--- config.mk ---
export PLATFORM = ihp-sg13g2
export DESIGN_NAME = gs_sweep_controller
export DESIGN_NICKNAME = d
export VERILOG_FILES = /design/src/rtl/gs_pkg.sv /design/src/rtl/gs_conv_check.sv /design/src/rtl/gs_sweep_controller.sv
export SDC_FILE = /design/constraint.sdc
export NUM_CORES = 1
export LEC_CHECK = 0
export BUFFER_PORTS_ARGS = -buffer_cell sg13g2_buf_2
export CORE_ASPECT_RATIO = 1.1
export CORE_MARGIN = 25
export CORE_UTILIZATION = 35
export CTS_BUF_LIST = sg13g2_buf_8
export DETAILED_ROUTE_END_ITERATION = 6
export GPL_TIMING_DRIVEN = 0
export PLACE_DENSITY_LB_ADDON = 0.1
export SYNTH_ARGS = -nofsm -noshare
export SYNTH_HDL_FRONTEND = slang
export SYNTH_SLANG_ARGS = --single-unit
--- constraint.sdc ---
create_clock -name clk_in -period 1.6 [get_ports clk_in]
set_clock_uncertainty 0.1 [all_clocks]
set_input_delay 0.08 -clock clk_in [delete_from_list [all_inputs] [get_ports clk_in]]
set_output_delay 0.08 -clock clk_in [all_outputs]
set_load 0.01 [all_outputs]
--- src/rtl/gs_pkg.sv ---
// Shared types and constants for the Gauss-Seidel sweep controller.
// GS_EARLY_STOP_EN (optional) enables the convergence early-stop path.
package gs_pkg;

    localparam int N        = 16;
    localparam int B_W      = 16;
    localparam int X_W      = 32;
    localparam int ITER_W   = 8;
    localparam int PIPE_LAT = 3;
    localparam logic [31:0] TOL = 32'd16;

    function automatic int slot_w(input int n);
        return (n > 1) ? $clog2(n) : 1;
    endfunction

    localparam int SLOT_W  = slot_w(N);
    localparam int DRAIN_W = slot_w(PIPE_LAT);

    typedef enum logic [2:0] {
        ST_IDLE  = 3'd0,
        ST_LOAD  = 3'd1,
        ST_RUN   = 3'd2,
        ST_DRAIN = 3'd3,
        ST_DONE  = 3'd4
    } gs_state_e;

endpackage

--- src/rtl/gs_conv_check.sv ---
// Per-sweep convergence monitor: |x_new - x_old| against TOL with a sticky
// "some slot still moving" flag. Only built when GS_EARLY_STOP_EN is defined.
module gs_conv_check
    import gs_pkg::*;
(
    input  logic              clk_in,
    input  logic              rst_in,
    input  logic              run_in,
    input  logic [SLOT_W-1:0] slot_in,
    input  logic [X_W-1:0]    x_new_in,
    input  logic [X_W-1:0]    x_old_in,
    output logic              conv_clear_out
);

    localparam int DW = X_W + 1;

    logic [DW-1:0] diff;
    logic [DW-1:0] mag;
    logic          over_now;
    logic          first_slot;
    logic          flag_q;

    // Sign-extend so the difference of two signed words cannot overflow.
    assign diff       = {x_new_in[X_W-1], x_new_in} - {x_old_in[X_W-1], x_old_in};
    assign mag        = diff[DW-1] ? (~diff + DW'(1)) : diff;
    assign over_now   = (mag >= DW'(TOL));
    assign first_slot = (slot_in == '0);

    always_ff @(posedge clk_in) begin
        if (rst_in) begin
            flag_q <= 1'b0;
        end else if (run_in) begin
            flag_q <= first_slot ? over_now : (flag_q | over_now);
        end
    end

    assign conv_clear_out = first_slot ? !over_now : !(flag_q | over_now);

endmodule

--- src/rtl/gs_sweep_controller.sv ---
// Loads 16 b words, times the programmed number of sweeps, drains the pipeline.
// Optional GS_EARLY_STOP_EN ends the run once a whole sweep is within TOL.
module gs_sweep_controller
    import gs_pkg::*;
(
    input  logic              clk_in,
    input  logic              rst_in,
    input  logic              start_in,
    input  logic [ITER_W-1:0] iter_limit_in,
    input  logic              b_valid_in,
    input  logic [B_W-1:0]    b_data_in,
    output logic              b_ready_out,
    output logic              rf_en_out,
    output logic [B_W-1:0]    rf_b_out,
    input  logic [X_W-1:0]    x_new_in,
    input  logic [X_W-1:0]    x_old_in,
    output logic [SLOT_W-1:0] slot_out,
    output logic [ITER_W-1:0] iter_out,
    output logic              busy_out,
    output logic              done_out,
    output logic              err_out,
    input  logic              done_ack_in,
    output gs_state_e         state_dbg_out
);

    // b stream: a beat transfers when b_valid_in && b_ready_out on a rising edge;
    // b_ready_out is high for the whole of LOAD and the burst must not pause.

    gs_state_e          state, state_nxt;
    logic [SLOT_W-1:0]  beat_cnt;
    logic [SLOT_W-1:0]  slot_cnt;
    logic [ITER_W-1:0]  iter_cnt;
    logic [ITER_W-1:0]  limit_q;
    logic [DRAIN_W-1:0] drain_cnt;

    logic beat_acc, last_beat, load_abort, sweep_end, limit_hit, drain_last, early_stop;
    logic [ITER_W-1:0] iter_inc;

    assign beat_acc   = (state == ST_LOAD) && b_valid_in;
    assign last_beat  = beat_acc && (beat_cnt == SLOT_W'(N - 1));
    assign load_abort = (state == ST_LOAD) && !b_valid_in && (beat_cnt != '0);
    assign sweep_end  = (state == ST_RUN) && (slot_cnt == SLOT_W'(N - 1));
    assign iter_inc   = iter_cnt + ITER_W'(1);
    assign limit_hit  = (iter_inc == limit_q);
    assign drain_last = (drain_cnt == DRAIN_W'(PIPE_LAT - 1));

`ifdef GS_EARLY_STOP_EN
    logic conv_clear;

    gs_conv_check u_conv_check (
        .clk_in         (clk_in),
        .rst_in         (rst_in),
        .run_in         (state == ST_RUN),
        .slot_in        (slot_cnt),
        .x_new_in       (x_new_in),
        .x_old_in       (x_old_in),
        .conv_clear_out (conv_clear)
    );

    assign early_stop = conv_clear && (iter_cnt != '0);
`else
    logic unused_x;
    assign unused_x   = ^{x_new_in, x_old_in};
    assign early_stop = 1'b0;
`endif

    always_ff @(posedge clk_in) begin
        if (rst_in) begin
            state <= ST_IDLE;
        end else begin
            state <= state_nxt;
        end
    end

    always_comb begin
        state_nxt = state;
        unique case (state)
            ST_IDLE:  if (start_in) state_nxt = (iter_limit_in != '0) ? ST_LOAD : ST_DONE;
            ST_LOAD:  begin
                if (last_beat)       state_nxt = ST_RUN;
                else if (load_abort) state_nxt = ST_IDLE;
            end
            ST_RUN:   if (sweep_end && (limit_hit || early_stop)) state_nxt = ST_DRAIN;
            ST_DRAIN: if (drain_last) state_nxt = ST_DONE;
            ST_DONE:  if (done_ack_in) state_nxt = ST_IDLE;
            default:  state_nxt = ST_IDLE;
        endcase
    end

    always_ff @(posedge clk_in) begin
        if (rst_in) begin
            beat_cnt  <= '0;
            slot_cnt  <= '0;
            iter_cnt  <= '0;
            limit_q   <= '0;
            drain_cnt <= '0;
        end else begin
            case (state)
                ST_IDLE: begin
                    if (start_in) begin
                        limit_q   <= iter_limit_in;
                        beat_cnt  <= '0;
                        slot_cnt  <= '0;
                        iter_cnt  <= '0;
                        drain_cnt <= '0;
                    end
                end
                ST_LOAD:  if (beat_acc) beat_cnt <= beat_cnt + SLOT_W'(1);
                ST_RUN: begin
                    // Explicit wrap keeps N legal even if it is not a power of two.
                    slot_cnt <= sweep_end ? '0 : slot_cnt + SLOT_W'(1);
                    if (sweep_end) iter_cnt <= iter_inc;
                end
                ST_DRAIN: drain_cnt <= drain_cnt + DRAIN_W'(1);
                default: ;
            endcase
        end
    end

    assign b_ready_out   = (state == ST_LOAD);
    assign rf_en_out     = beat_acc;
    assign rf_b_out      = (state == ST_LOAD) ? b_data_in : '0;
    assign slot_out      = slot_cnt;
    assign iter_out      = iter_cnt;
    assign busy_out      = (state == ST_LOAD) || (state == ST_RUN) || (state == ST_DRAIN);
    assign done_out      = (state == ST_DONE);
    assign err_out       = load_abort;
    assign state_dbg_out = state;

endmodule

# Word-level counts from Yosys, hierarchy flattened
# Cells that the tools add are included.
op_classes:
  n_addsub: 4
  n_eq_ne: 15
  mux: 19
  reduce_logical: 21
ops:
  columns: ["cell", "count"]
  rows:
  - ["$mux W3", 7]
  - ["$mux W16", 1]
  - ["$mux W8", 2]
  - ["$pmux W4 S2", 2]
  - ["$pmux W8 S2", 1]
  - ["$pmux W3 S5", 1]
  - ["$mux W4", 3]
  - ["$add A4 B1 Y4 const B", 2]
  - ["$add A8 B1 Y8 const B", 1]
  - ["$eq A4 B4 Y1 const B", 2]
  - ["$eq A8 B8 Y1", 1]
  - ["$reduce_bool A8 Y1", 1]
  - ["$eq A3 B2 Y1 const B", 2]
  - ["$logic_and A1 B1 Y1", 6]
  - ["$ne A2 B1 Y1 const B", 3]
  - ["$ne A2 B2 Y1 const B", 3]
  - ["$reduce_and A2 Y1", 3]
  - ["$reduce_and A3 Y1", 2]
  - ["$reduce_bool A2 Y1", 3]
  - ["$reduce_and A5 Y1", 1]
  - ["$pmux W2 S2", 1]
  - ["$reduce_bool A4 Y1", 1]
  - ["$eq A3 B1 Y1 const B", 1]
  - ["$eq A3 B3 Y1 const B", 1]
  - ["other kinds (7)", 8]
totals:
  regBits: 29
  input_bits: 93
  output_inout_bits: 36
  wordCells: 65

# Depth between registers and ports, before layout
# Gate-level depths: netlist of the first run.
depth:
  ltp_word: 6
  ltp_mapped: 8
  ltp_nobuf: 6

# Worst setup path after synthesis of the first run
# OpenSTA, ideal clock, no wires.
synth_timing:
  path_type: "reg-to-reg"
  startpoint: "register iter_cnt[1] (netlist: iter_out[1])"
  endpoint: "register state[0] (netlist: state_dbg_out[0])"
  arrival_time_ps: 1296
  required_ps: 1378
  path_slack_ps: 82
  path_stages_with_launch: 8
  period_less_slack_ps: 1518
  cell_sequence: "dfrbpq_1 -> and4_2 -> and3_1 -> buf_8 -> mux2_1 -> a21o_2 -> o21ai_1 -> mux2_1"
synth_between:
  elab_chain_cells: 5
synth_lines:
  columns: ["item", "line", "text"]
  rows:
  - ["start, declared", "gs_sweep_controller.sv:32", "logic [ITER_W-1:0] iter_cnt;"]
  - ["start signal, assigned", "gs_sweep_controller.sv:112", "if (sweep_end) iter_cnt <= iter_inc;"]
  - ["$add A8 B1 Y8", "gs_sweep_controller.sv:43", "assign iter_inc = iter_cnt + ITER_W'(1);"]
  - ["$eq A8 B8 Y1", "gs_sweep_controller.sv:44", "assign limit_hit = (iter_inc == limit_q);"]
  - ["$logic_and A1 B1 Y1", "gs_sweep_controller.sv:83", "ST_RUN: if (sweep_end && (limit_hit || early_stop)) state_nxt = ST_DRAIN;"]
  - ["$ne A2 B1 Y1 (no source line)", null, null]
  - ["$reduce_and A5 Y1 (no source line)", null, null]
  - ["end signal, assigned", "gs_sweep_controller.sv:71", "state <= state_nxt;"]
  - ["end, declared", "gs_sweep_controller.sv:29", "gs_state_e state, state_nxt;"]
# Every way passes these cells.
# A chain may end at the register's enable or synchronous reset.

# Worst setup path after layout of the first run
layout_timing:
  startpoint: "register iter_cnt[0] (netlist: iter_out[0])"
  endpoint: "register state[2] (netlist: state_dbg_out[2])"
# Same word-level chain as after synthesis.

==> qor.csv, run 1 <==
metric,value,unit
cellLeakagePower,293,nW
synth_top_cell_area_share,42.3,%
synth.most_common_cell,dfrbpq_1,
drive_gt1_share,27.0,%
htreeDepth,3,
cpMaxStageDelayCell,dfrbpq_2,
clk_pin_slew,0.02,ns
core,9100,um2
wirelength,8.75,mm
ir_worst_vdd,0.00629,V
first_pass_iters,4,
dp_cells,331,
diodes,0,
synth.top_cells.by_count,"dfrbpq_1 (29), nand2_1 (28), a21oi_1 (24), and2_1 (23), nor2_1 (18)",
finalSetupTns,0,ns
power_frac_clock,28.8,%
start_kind,flip-flop,
worstHoldPathCells,3,
yosys.area.top_type,dfrbpq_1,
instances_no_fill,367,
die-height,153,um
slew_headroom,87.2,%
antenna_found_initial,0,
grt.total_usage,5.65,%
worstSetupPathType,flip-flop to flip-flop,
power_frac_seq,47.5,%
crit_fanout,5,
rr_startpoint,iter_out[0],
max_freq,0.646,GHz
cts_buffer_depth,2,
grt_pass1_vias,1989,
grt_setup_unrepaired,yes,
synthesis.area,3360,um2
clock_sinks,29,
p_sw_share,23.5,%
yosys_register_bits,29,
drc_errors,0,
cp-end-kind,flip-flop,
hold_end,limit_q[2],
yosys_warnings,1,
r2r_cells,9,
r2r-end,state_dbg_out[2],
cp.required,1.55,ns
synthCells,228,
row_count,26,
area_delta_synth_final,41.2,%
finalCoreUtilization,52.1,%
avgSynthCellArea,14.7,um2
cts_root_buf,buf_8,
final-seq-area,1430,um2
vias,1903,
drv_slew,0,
design.die.area,21900,um2
via_per_inst,5.19,
combPwrFrac,23.7,%
fin_crit_sh,96.7,%
die_x,143,um
worstHoldStart,rst_in,
n_tap_cell,0,
synth-main-ff-cell,dfrbpq_1,
nFillCells,565,
nNetsFinal,459,
synth_area_leaders,"dfrbpq_1 (42%), a21oi_1 (6.5%), and2_1 (6.2%), nand2_1 (6.1%), mux2_1 (4.3%)",
worstMarginPinSlew,0.321,ns
grt_max_degree,9,
powerDensity,468,nW/um2
place_congestion,0.518,
hpwl,6.76,mm
period_needed,1.55,ns
whs,0.0336,ns
path_cells,buf_8 -> and4_2 -> and3_1 -> buf_8 -> mux2_1 -> a21o_2 -> o21ai_1 -> buf_2 -> mux2_1,
synth_cell_type_count,33,
ios,129,
arrival,1.50,ns
switching_power,0.521,mW
clock_latency,0.17,ns
wire_per_inst,23.8,um
internal_power,1.70,mW
cts_tree,done,
synth_seq_area_share,42.3,%
final_antenna_net_count,0,
drv_fanout,0,
outcome,finished clean,
io_buffers,64,
cts_buffers,9,
hold_path.class,input pin to flip-flop,
r2r_setup_slack,0.05,ns
max_stage_delay,0.20,ns
grt_first_pass_wirelength,13.3,mm
grt-ovfl-total,0,
initial_core_util,36.9,%
multi_input_area,1770,um2
setup_violations,0,
maxCapViolCount,0,
final_hold_viol_count,0,
drt_iter0_markers,97,
## power groups by stage
stage | registers [mW] | clock network [mW] | logic (mW)
final | 1.05 | 0.641 | 0.526
after global routing | 1.06 | 0.690 | 0.589
after CTS | 1.05 | 0.657 | 0.523
after detailed placement | 1.06 | 0 | 0.495
after global placement | 1.06 | 0 | 0.469
after floorplan | 1.06 | 0 | 0.290
## per-stage QoR
step	setup WS (ns)	power, mW	area [um2]
floorplan	0.0820	1.35	3560
global placement	-0.0849	1.53	4140
detailed placement	-0.136	1.56	4220
CTS	0.00159	2.23	4630
global route	-0.0326	2.34	4740
finish	0.0525	2.22	4740
## how the worst max path moves through the flow
stage / from / endpoint / slack [ns] / depth (start not counted)
after floorplan: iter_out[1] / state_dbg_out[0] / 0.08 / 7
after global placement: iter_out[0] / state_dbg_out[2] / -0.08 / 7
after detailed placement: iter_out[0] / state_dbg_out[2] / -0.14 / 8
after CTS: iter_out[0] / state_dbg_out[2] / 0.002 / 9
after global routing: iter_out[0] / state_dbg_out[2] / -0.03 / 9
final: iter_out[0] / state_dbg_out[2] / 0.05 / 9
## cell type report
type / instances / area share, %
Timing Repair Buffer: 99 / 19.7
Tie cell: 29 / 4.44
Buffer: 12 / 2.64
Multi-Input combinational cell: 179 / 37.4
Clock buffer: 9 / 4.48
Sequential cell: 29 / 30.1
Inverter: 7 / 0.803
Clock inverter: 3 / 0.344
## metal layers
layer / up-vias / global-route usage [%] / routed length [um]
Metal5: - / 0 / 0
Metal4: 0 / 0 / 91
Metal3: 18 / 8.49 / 3570
Metal2: 832 / 14.7 / 5080
Metal1: 1053 / - / -
## what timing repair did
action / in CTS / in global routing
setup buffers: 3 / 13
hold buffers: 8 / 0
endpoints found under the setup margin: 8 / 32
hold endpoints to repair: 8 / 0
gates resized for setup: 5 / 10
pin swaps: 2 / 2
## logic make-up after synthesis
kind of cell / after synthesis / synth area share (%)
buffers and inverters: 19 / 4.86
other: 1 / 0.216
AOI/OAI and AO/OA: 46 / 13.2
and+or+nand+nor: 116 / 31.2
muxes: 8 / 4.32
DFF: 29 / 42.3
xor gates and xnor gates: 9 / 3.89
## layout by cell type (no fill, tap or decap), types with 10 or more instances in the layout
| cell | count |
|---|---|
| tiehi | 29 |
| dfrbpq_1 | 24 |
| o21ai_1 | 13 |
| and2_1 | 23 |
| inv_1 | 10 |
| buf_2 | 71 |
| a21oi_1 | 24 |
| buf_1 | 27 |
| nor2_1 | 17 |
| buf_8 | 11 |
| nand2_1 | 28 |
## flip-flops by register name, indices dropped and copies added, names as in the netlist
signal         cells
limit_q            8
drain_cnt          2
beat_cnt           4
iter_out           8
slot_out           4
state_dbg_out      3
## worst max-delay path: cells and delay by family, from the launching register on
| family | cells | cell delay [ns] |
|---|---|---|
| flip-flops | 1 | 0.20 |
| buffers and inverters | 3 | 0.27 |
| multiplexers | 2 | 0.31 |
| AND/OR/NAND/NOR | 2 | 0.32 |
| AO/OA/AOI/OAI | 2 | 0.23 |
Note: power is estimated with default switching activity, not from simulation.
==> inputs of run 2 (changes only) <==
HOLD_SLACK_MARGIN = 0.1   (was default)
==> run 2 against run 1 <==
  * Combinational power is essentially flat
  * Die area is the same
  * Non-clock buffer count grew 1
  * Sequential power is essentially flat
  * Global-route usage is essentially flat
  * Via count shrank 0.11%
  * Worst hold slack gained 0.10 ns
  * Count of clock-buffer cells in the layout is the same
  * Largest power group unchanged
==> qor.csv, run 2 (synthesis results as in run 1) <==
metric,value,unit,change
outcome,finished clean,,unchanged
placed_area,4220,um2,unchanged
final_antenna_net_count,0,,unchanged
n_tap_cell,0,,unchanged
arrival,1.50,ns,about the same
htreeDepth,3,,unchanged
wire_per_inst,23.8,um,about the same
place_congestion,0.518,,unchanged
die-height,153,um,unchanged
grt_setup_unrepaired,yes,,unchanged
final_hold_viol_count,0,,unchanged
dpl_worst_slack,-0.136,ns,unchanged
max_freq,0.646,GHz,about the same
vias,1901,,"was 1,903"
drv_slew,0,,unchanged
grt_first_pass_wirelength,13.3,mm,about the same
layout_common_cells,"buf_2 (71), tiehi (29), nand2_1 (28)",,unchanged
cts_tree,done,,unchanged
finalSetupTns,0,ns,unchanged
grt.total_usage,5.66,%,was 5.65%
max_stage_delay,0.20,ns,about the same
rr_startpoint,iter_out[0],,unchanged
cp_num_cells,9,,unchanged
cts_root_buf,buf_8,,unchanged
area_delta_synth_final,41.7,%,was 41.2%
clk_pin_slew,0.02,ns,about the same
grt_pass1_vias,1994,,"was 1,989"
initial_core_util,36.9,%,unchanged
r2r_setup_slack,0.05,ns,about the same
die_x,143,um,unchanged
cts_buffer_depth,2,,unchanged
nFillCells,565,,unchanged
fin_ws,0.0515,ns,was 0.0525 ns
setup_violations,0,,unchanged
first_pass_iters,4,,unchanged
cellLeakagePower,292,nW,was 293 nW
whs,0.137,ns,was 0.0336 ns
period_needed,1.55,ns,about the same
hold_end,slot_out[1],,was limit_q[2]
ir_worst_vdd,0.00629,V,about the same
drt_iter0_markers,91,,was 97
antenna_found_initial,0,,unchanged
cts_buffers,9,,unchanged
slew_headroom,87.2,%,unchanged
path_cells,buf_8 -> and4_2 -> and3_1 -> buf_8 -> mux2_1 -> a21o_2 -> o21ai_1 -> buf_2 -> mux2_1,,unchanged
diodes,0,,unchanged
cpMaxStageDelayCell,dfrbpq_2,,unchanged
start_kind,flip-flop,,unchanged
grt_max_degree,9,,unchanged
powerDensity,467,nW/um2,was 468 nW/um2
layout_commonest_cell,buf_2,,unchanged
fin_area,4760,um2,was 4740 um2
clock_sinks,29,,unchanged
design.die.area,21900,um2,unchanged
fin_crit_sh,96.8,%,was 96.7%
maxCapViolCount,0,,unchanged
core,9100,um2,unchanged
hold_path.class,input pin to flip-flop,,unchanged
path_delay_family,simple AND/OR/NAND/NOR gates,,unchanged
drc_errors,0,,unchanged
r2r_cells,9,,unchanged
via_per_inst,5.17,,was 5.19
cp-end-kind,flip-flop,,unchanged
nNetsFinal,460,,was 459
wirelength,8.74,mm,was 8.75 mm
drive_gt1_share,26.9,%,was 27.0%
cp.required,1.55,ns,about the same
crit_fanout,5,,unchanged
worstMarginPinSlew,0.321,ns,unchanged
ios,129,,unchanged
io_buffers,64,,unchanged
worstHoldPathCells,4,,was 3
clock_latency,0.17,ns,about the same
worstHoldStart,start_in,,was rst_in
critPathBufInv,3,,unchanged
final-seq-area,1430,um2,unchanged
drv_fanout,0,,unchanged
multi_input_area,1770,um2,unchanged
row_count,26,,unchanged
hpwl,6.76,mm,unchanged
worstSetupPathType,flip-flop to flip-flop,,unchanged
r2r-end,state_dbg_out[2],,unchanged
grt-ovfl-total,0,,unchanged
run 2: changes by cell type in the layout (fill, tap and decap cells not counted):
cell and change:
dlygate4sd3_1 +1
run 2: final cells by class:
cell class                 instances  share of cell area [%]
inverter                           7                   0.801
timing repair buffer             100                    20.0
clock buffer                       9                    4.46
buffer                            12                    2.63
sequential                        29                    30.0
tie                               29                    4.42
clock inverter                     3                   0.343
multi-input combinational        179                    37.3
run 2: metrics by stage:
step / power [mW] / utilization (%) / instances
after floorplan: 1.35 / - / 256
after global placement: 1.53 / 45.5 / 320
after detailed placement: 1.56 / 46.4 / 331
after CTS: 2.24 / 51.0 / 355
after global routing: 2.34 / 52.3 / 368
final: 2.22 / 52.3 / 368
run 2: how the worst max path moves through the flow:
stage / startpoint / end / slack (ns)
floorplan: iter_out[1] / state_dbg_out[0] / 0.08
global placement: iter_out[0] / state_dbg_out[2] / -0.08
detailed placement: iter_out[0] / state_dbg_out[2] / -0.14
CTS: iter_out[0] / state_dbg_out[2] / 0.002
global route: iter_out[0] / state_dbg_out[2] / -0.03
finish: iter_out[0] / state_dbg_out[2] / 0.05
run 2: worst register-to-register path, stage by stage (launching register included):
cell and delay (ns):
dfrbpq_2 0.20, buf_8 0.08, and4_2 0.17, and3_1 0.15
buf_8 0.08, mux2_1 0.15, a21o_2 0.14, o21ai_1 0.09
buf_2 0.11, mux2_1 0.16
run 2: what timing repair did:
item | 4_1_cts | 5_1_grt
setup buffers | 3 | 13
pin swaps | 2 | 2
cloned | 0 | 0
setup endpoints to repair | 8 | 32
hold buffers | 9 | 0
gates resized for setup | 5 | 10
endpoints found under the hold margin | 10 | 0
run 2: where the power goes:
part,internal (mW),switching [mW]
logic,0.250,0.278
clock network,0.417,0.225
registers,1.03,0.0194
run 2: routing by layer:
metal   global-route usage, %  up-vias  routed length [um]
Metal5                      0        -                   0
Metal4                      0        0                  73
Metal3                   8.50       16                3570
Metal2                   14.7      829                5100
Metal1                      -     1056                   -
==> inputs of run 3 (changes only) <==
PLACE_DENSITY_LB_ADDON = 0.08   (was 0.1)
==> run 3 against run 2 <==
  * Cell area up 0.15%
  * Sequential share of layout area about the same
  * Critical path depth unchanged
  * Die area unchanged
  * Flip-flop and latch count unchanged
  * Critical path type unchanged
  * Largest cell class unchanged
  * Largest power group unchanged
==> qor.csv, run 3 (synthesis results as in run 1) <==
metric,value,unit,change
finalSetupTns,0,ns,unchanged
r2r_setup_slack,0.04,ns,was 0.05 ns
final_hold_viol_count,0,,unchanged
clock_sinks,29,,unchanged
grt_pass1_vias,1971,,"was 1,994"
powerDensity,464,nW/um2,was 467 nW/um2
grt_first_pass_wirelength,13.1,mm,was 13.3 mm
clk_pin_slew,0.02,ns,about the same
n_tap_cell,0,,unchanged
dp_cells,331,,unchanged
clock_latency,0.17,ns,about the same
ir_worst_vdd,0.00769,V,was 0.00629 V
cts_root_buf,buf_8,,unchanged
p_sw_share,23.4,%,was 23.5%
drc_errors,0,,unchanged
row_count,26,,unchanged
wirelength,8.63,mm,was 8.74 mm
core,9100,um2,unchanged
r2r_cells,9,,unchanged
diodes,0,,unchanged
drv_fanout,0,,unchanged
area_delta_synth_final,41.9,%,was 41.7%
place_congestion,0.522,,was 0.518
cp-end-kind,flip-flop,,unchanged
vias,1982,,"was 1,901"
die_x,143,um,unchanged
ios,129,,unchanged
nNetsFinal,462,,was 460
initial_core_util,36.9,%,unchanged
outcome,finished clean,,unchanged
grt_setup_unrepaired,yes,,unchanged
power_frac_seq,47.7,%,was 47.4%
antenna_found_initial,0,,unchanged
crit_start,iter_out[0],,unchanged
final_antenna_net_count,0,,unchanged
internal_power,1.70,mW,about the same
max_freq,0.642,GHz,was 0.646 GHz
grt_max_degree,9,,unchanged
combPwrFrac,23.4,%,was 23.8%
top_usage_layer,Metal2,,unchanged
hpwl,6.78,mm,was 6.76 mm
dpl_worst_slack,-0.127,ns,was -0.136 ns
layout_common_cells,"buf_2 (69), buf_1 (31), tiehi (29)",,"was buf_2 (71), tiehi (29), nand2_1 (28)"
grt-ovfl-total,0,,unchanged
design.die.area,21900,um2,unchanged
first_pass_iters,4,,unchanged
instances_no_fill,370,,was 368
critical_path.endpoint,state_dbg_out[2],,unchanged
drv_slew,0,,unchanged
slew_headroom,88.3,%,was 87.2%
grt.total_usage,5.49,%,was 5.66%
cp.required,1.55,ns,about the same
fin_ws,0.0412,ns,was 0.0515 ns
wire_per_inst,23.3,um,was 23.8 um
hold_path.class,input pin to flip-flop,,unchanged
r2r-end,state_dbg_out[2],,unchanged
htreeDepth,3,,unchanged
maxCapViolCount,0,,unchanged
grt_util_metal2,13.6,%,was 14.7%
cts_buffer_depth,2,,unchanged
period_needed,1.56,ns,was 1.55 ns
grt_use_metal4,0,%,unchanged
rr_startpoint,iter_out[0],,unchanged
worstSetupPathType,flip-flop to flip-flop,,unchanged
cts_tree,done,,unchanged
cts_buffers,9,,unchanged
power_frac_clock,29.0,%,was 28.9%
arrival,1.51,ns,was 1.50 ns
drt_iter0_markers,82,,was 91
fin_crit_sh,97.4,%,was 96.8%
nFillCells,565,,unchanged
start_kind,flip-flop,,unchanged
drive_gt1_share,25.9,%,was 26.9%
setup_violations,0,,unchanged
switching_power,0.517,mW,was 0.522 mW
grt_util_metal3,8.78,%,was 8.50%
layout_commonest_cell,buf_2,,unchanged
finalCoreUtilization,52.4,%,was 52.3%
crit_fanout,4,,was 5
die-height,153,um,unchanged
via_per_inst,5.36,,was 5.17
worstMarginPinSlew,0.294,ns,was 0.321 ns
cellLeakagePower,293,nW,was 292 nW
io_buffers,64,,unchanged
[run 3: cell types whose count changed in the layout (fill, tap and decap cells not counted)]
cell / delta
buf_1: +4
buf_2: -2
nor2b_1: +1
nor2b_2: -1
[run 3: worst min path at each step]
stage,cells after the start,slack (ns),endpoint,startpoint
5_1_grt,4,0.13,state_dbg_out[1],b_valid_in
2_1_floorplan,2,0.09,limit_q[0],iter_limit_in[0]
3_3_place_gp,3,0.16,limit_q[1],iter_limit_in[1]
4_1_cts,4,0.12,state_dbg_out[1],b_valid_in
3_5_place_dp,3,0.16,limit_q[1],iter_limit_in[1]
6_report,4,0.13,beat_cnt[2],b_valid_in
[run 3: final cells by class]
cell class,instances,area [um2],share of cell area (%)
multi-input combinational,179,1770,37.2
tie,29,210,4.42
clock buffer,9,212,4.45
inverter,7,38.1,0.799
buffer,12,125,2.63
timing repair buffer,102,963,20.2
clock inverter,3,16.3,0.343
sequential,29,1430,30.0
[run 3: worst max-delay path, stage by stage (launching register included)]
cell and delay (ns):
dfrbpq_2 0.20, buf_8 0.08, and4_2 0.17, and3_1 0.15, buf_8 0.08, mux2_1 0.15
a21o_2 0.14, o21ai_1 0.09, buf_2 0.11, mux2_1 0.16
[run 3: metal layers]
layer	wire [um]	vias up	share of wire, %
Metal1	-	1063	-
Metal2	4710	893	55
Metal3	3760	26	44
Metal4	161	0	1.9
Metal5	0	-	0
[run 3: what timing repair did]
action / 4_1_cts / 5_1_grt
hold endpoints to repair: 10 / 0
setup buffers: 2 / 16
gates resized for setup: 7 / 6
setup endpoints to repair: 9 / 21
pin swaps: 2 / 2
hold buffers: 9 / 0
gates cloned: 0 / 0
[run 3: per-stage QoR]
step	total power [mW]	hold WS (ns)	area, um2
final	2.21	0.129	4770
after global routing	2.33	0.133	4770
after global placement	1.53	0.164	4140
after floorplan	1.35	0.0858	3560
after detailed placement	1.55	0.165	4220
after CTS	2.23	0.118	4640
[run 3: power by group through the flow]
stage               combinational, mW  sequential [mW]  clock (mW)
global route                    0.582             1.06       0.693
global placement                0.469             1.06           0
detailed placement              0.492             1.06           0
CTS                             0.517             1.05       0.654
floorplan                       0.290             1.06           0
finish                          0.517             1.05       0.641
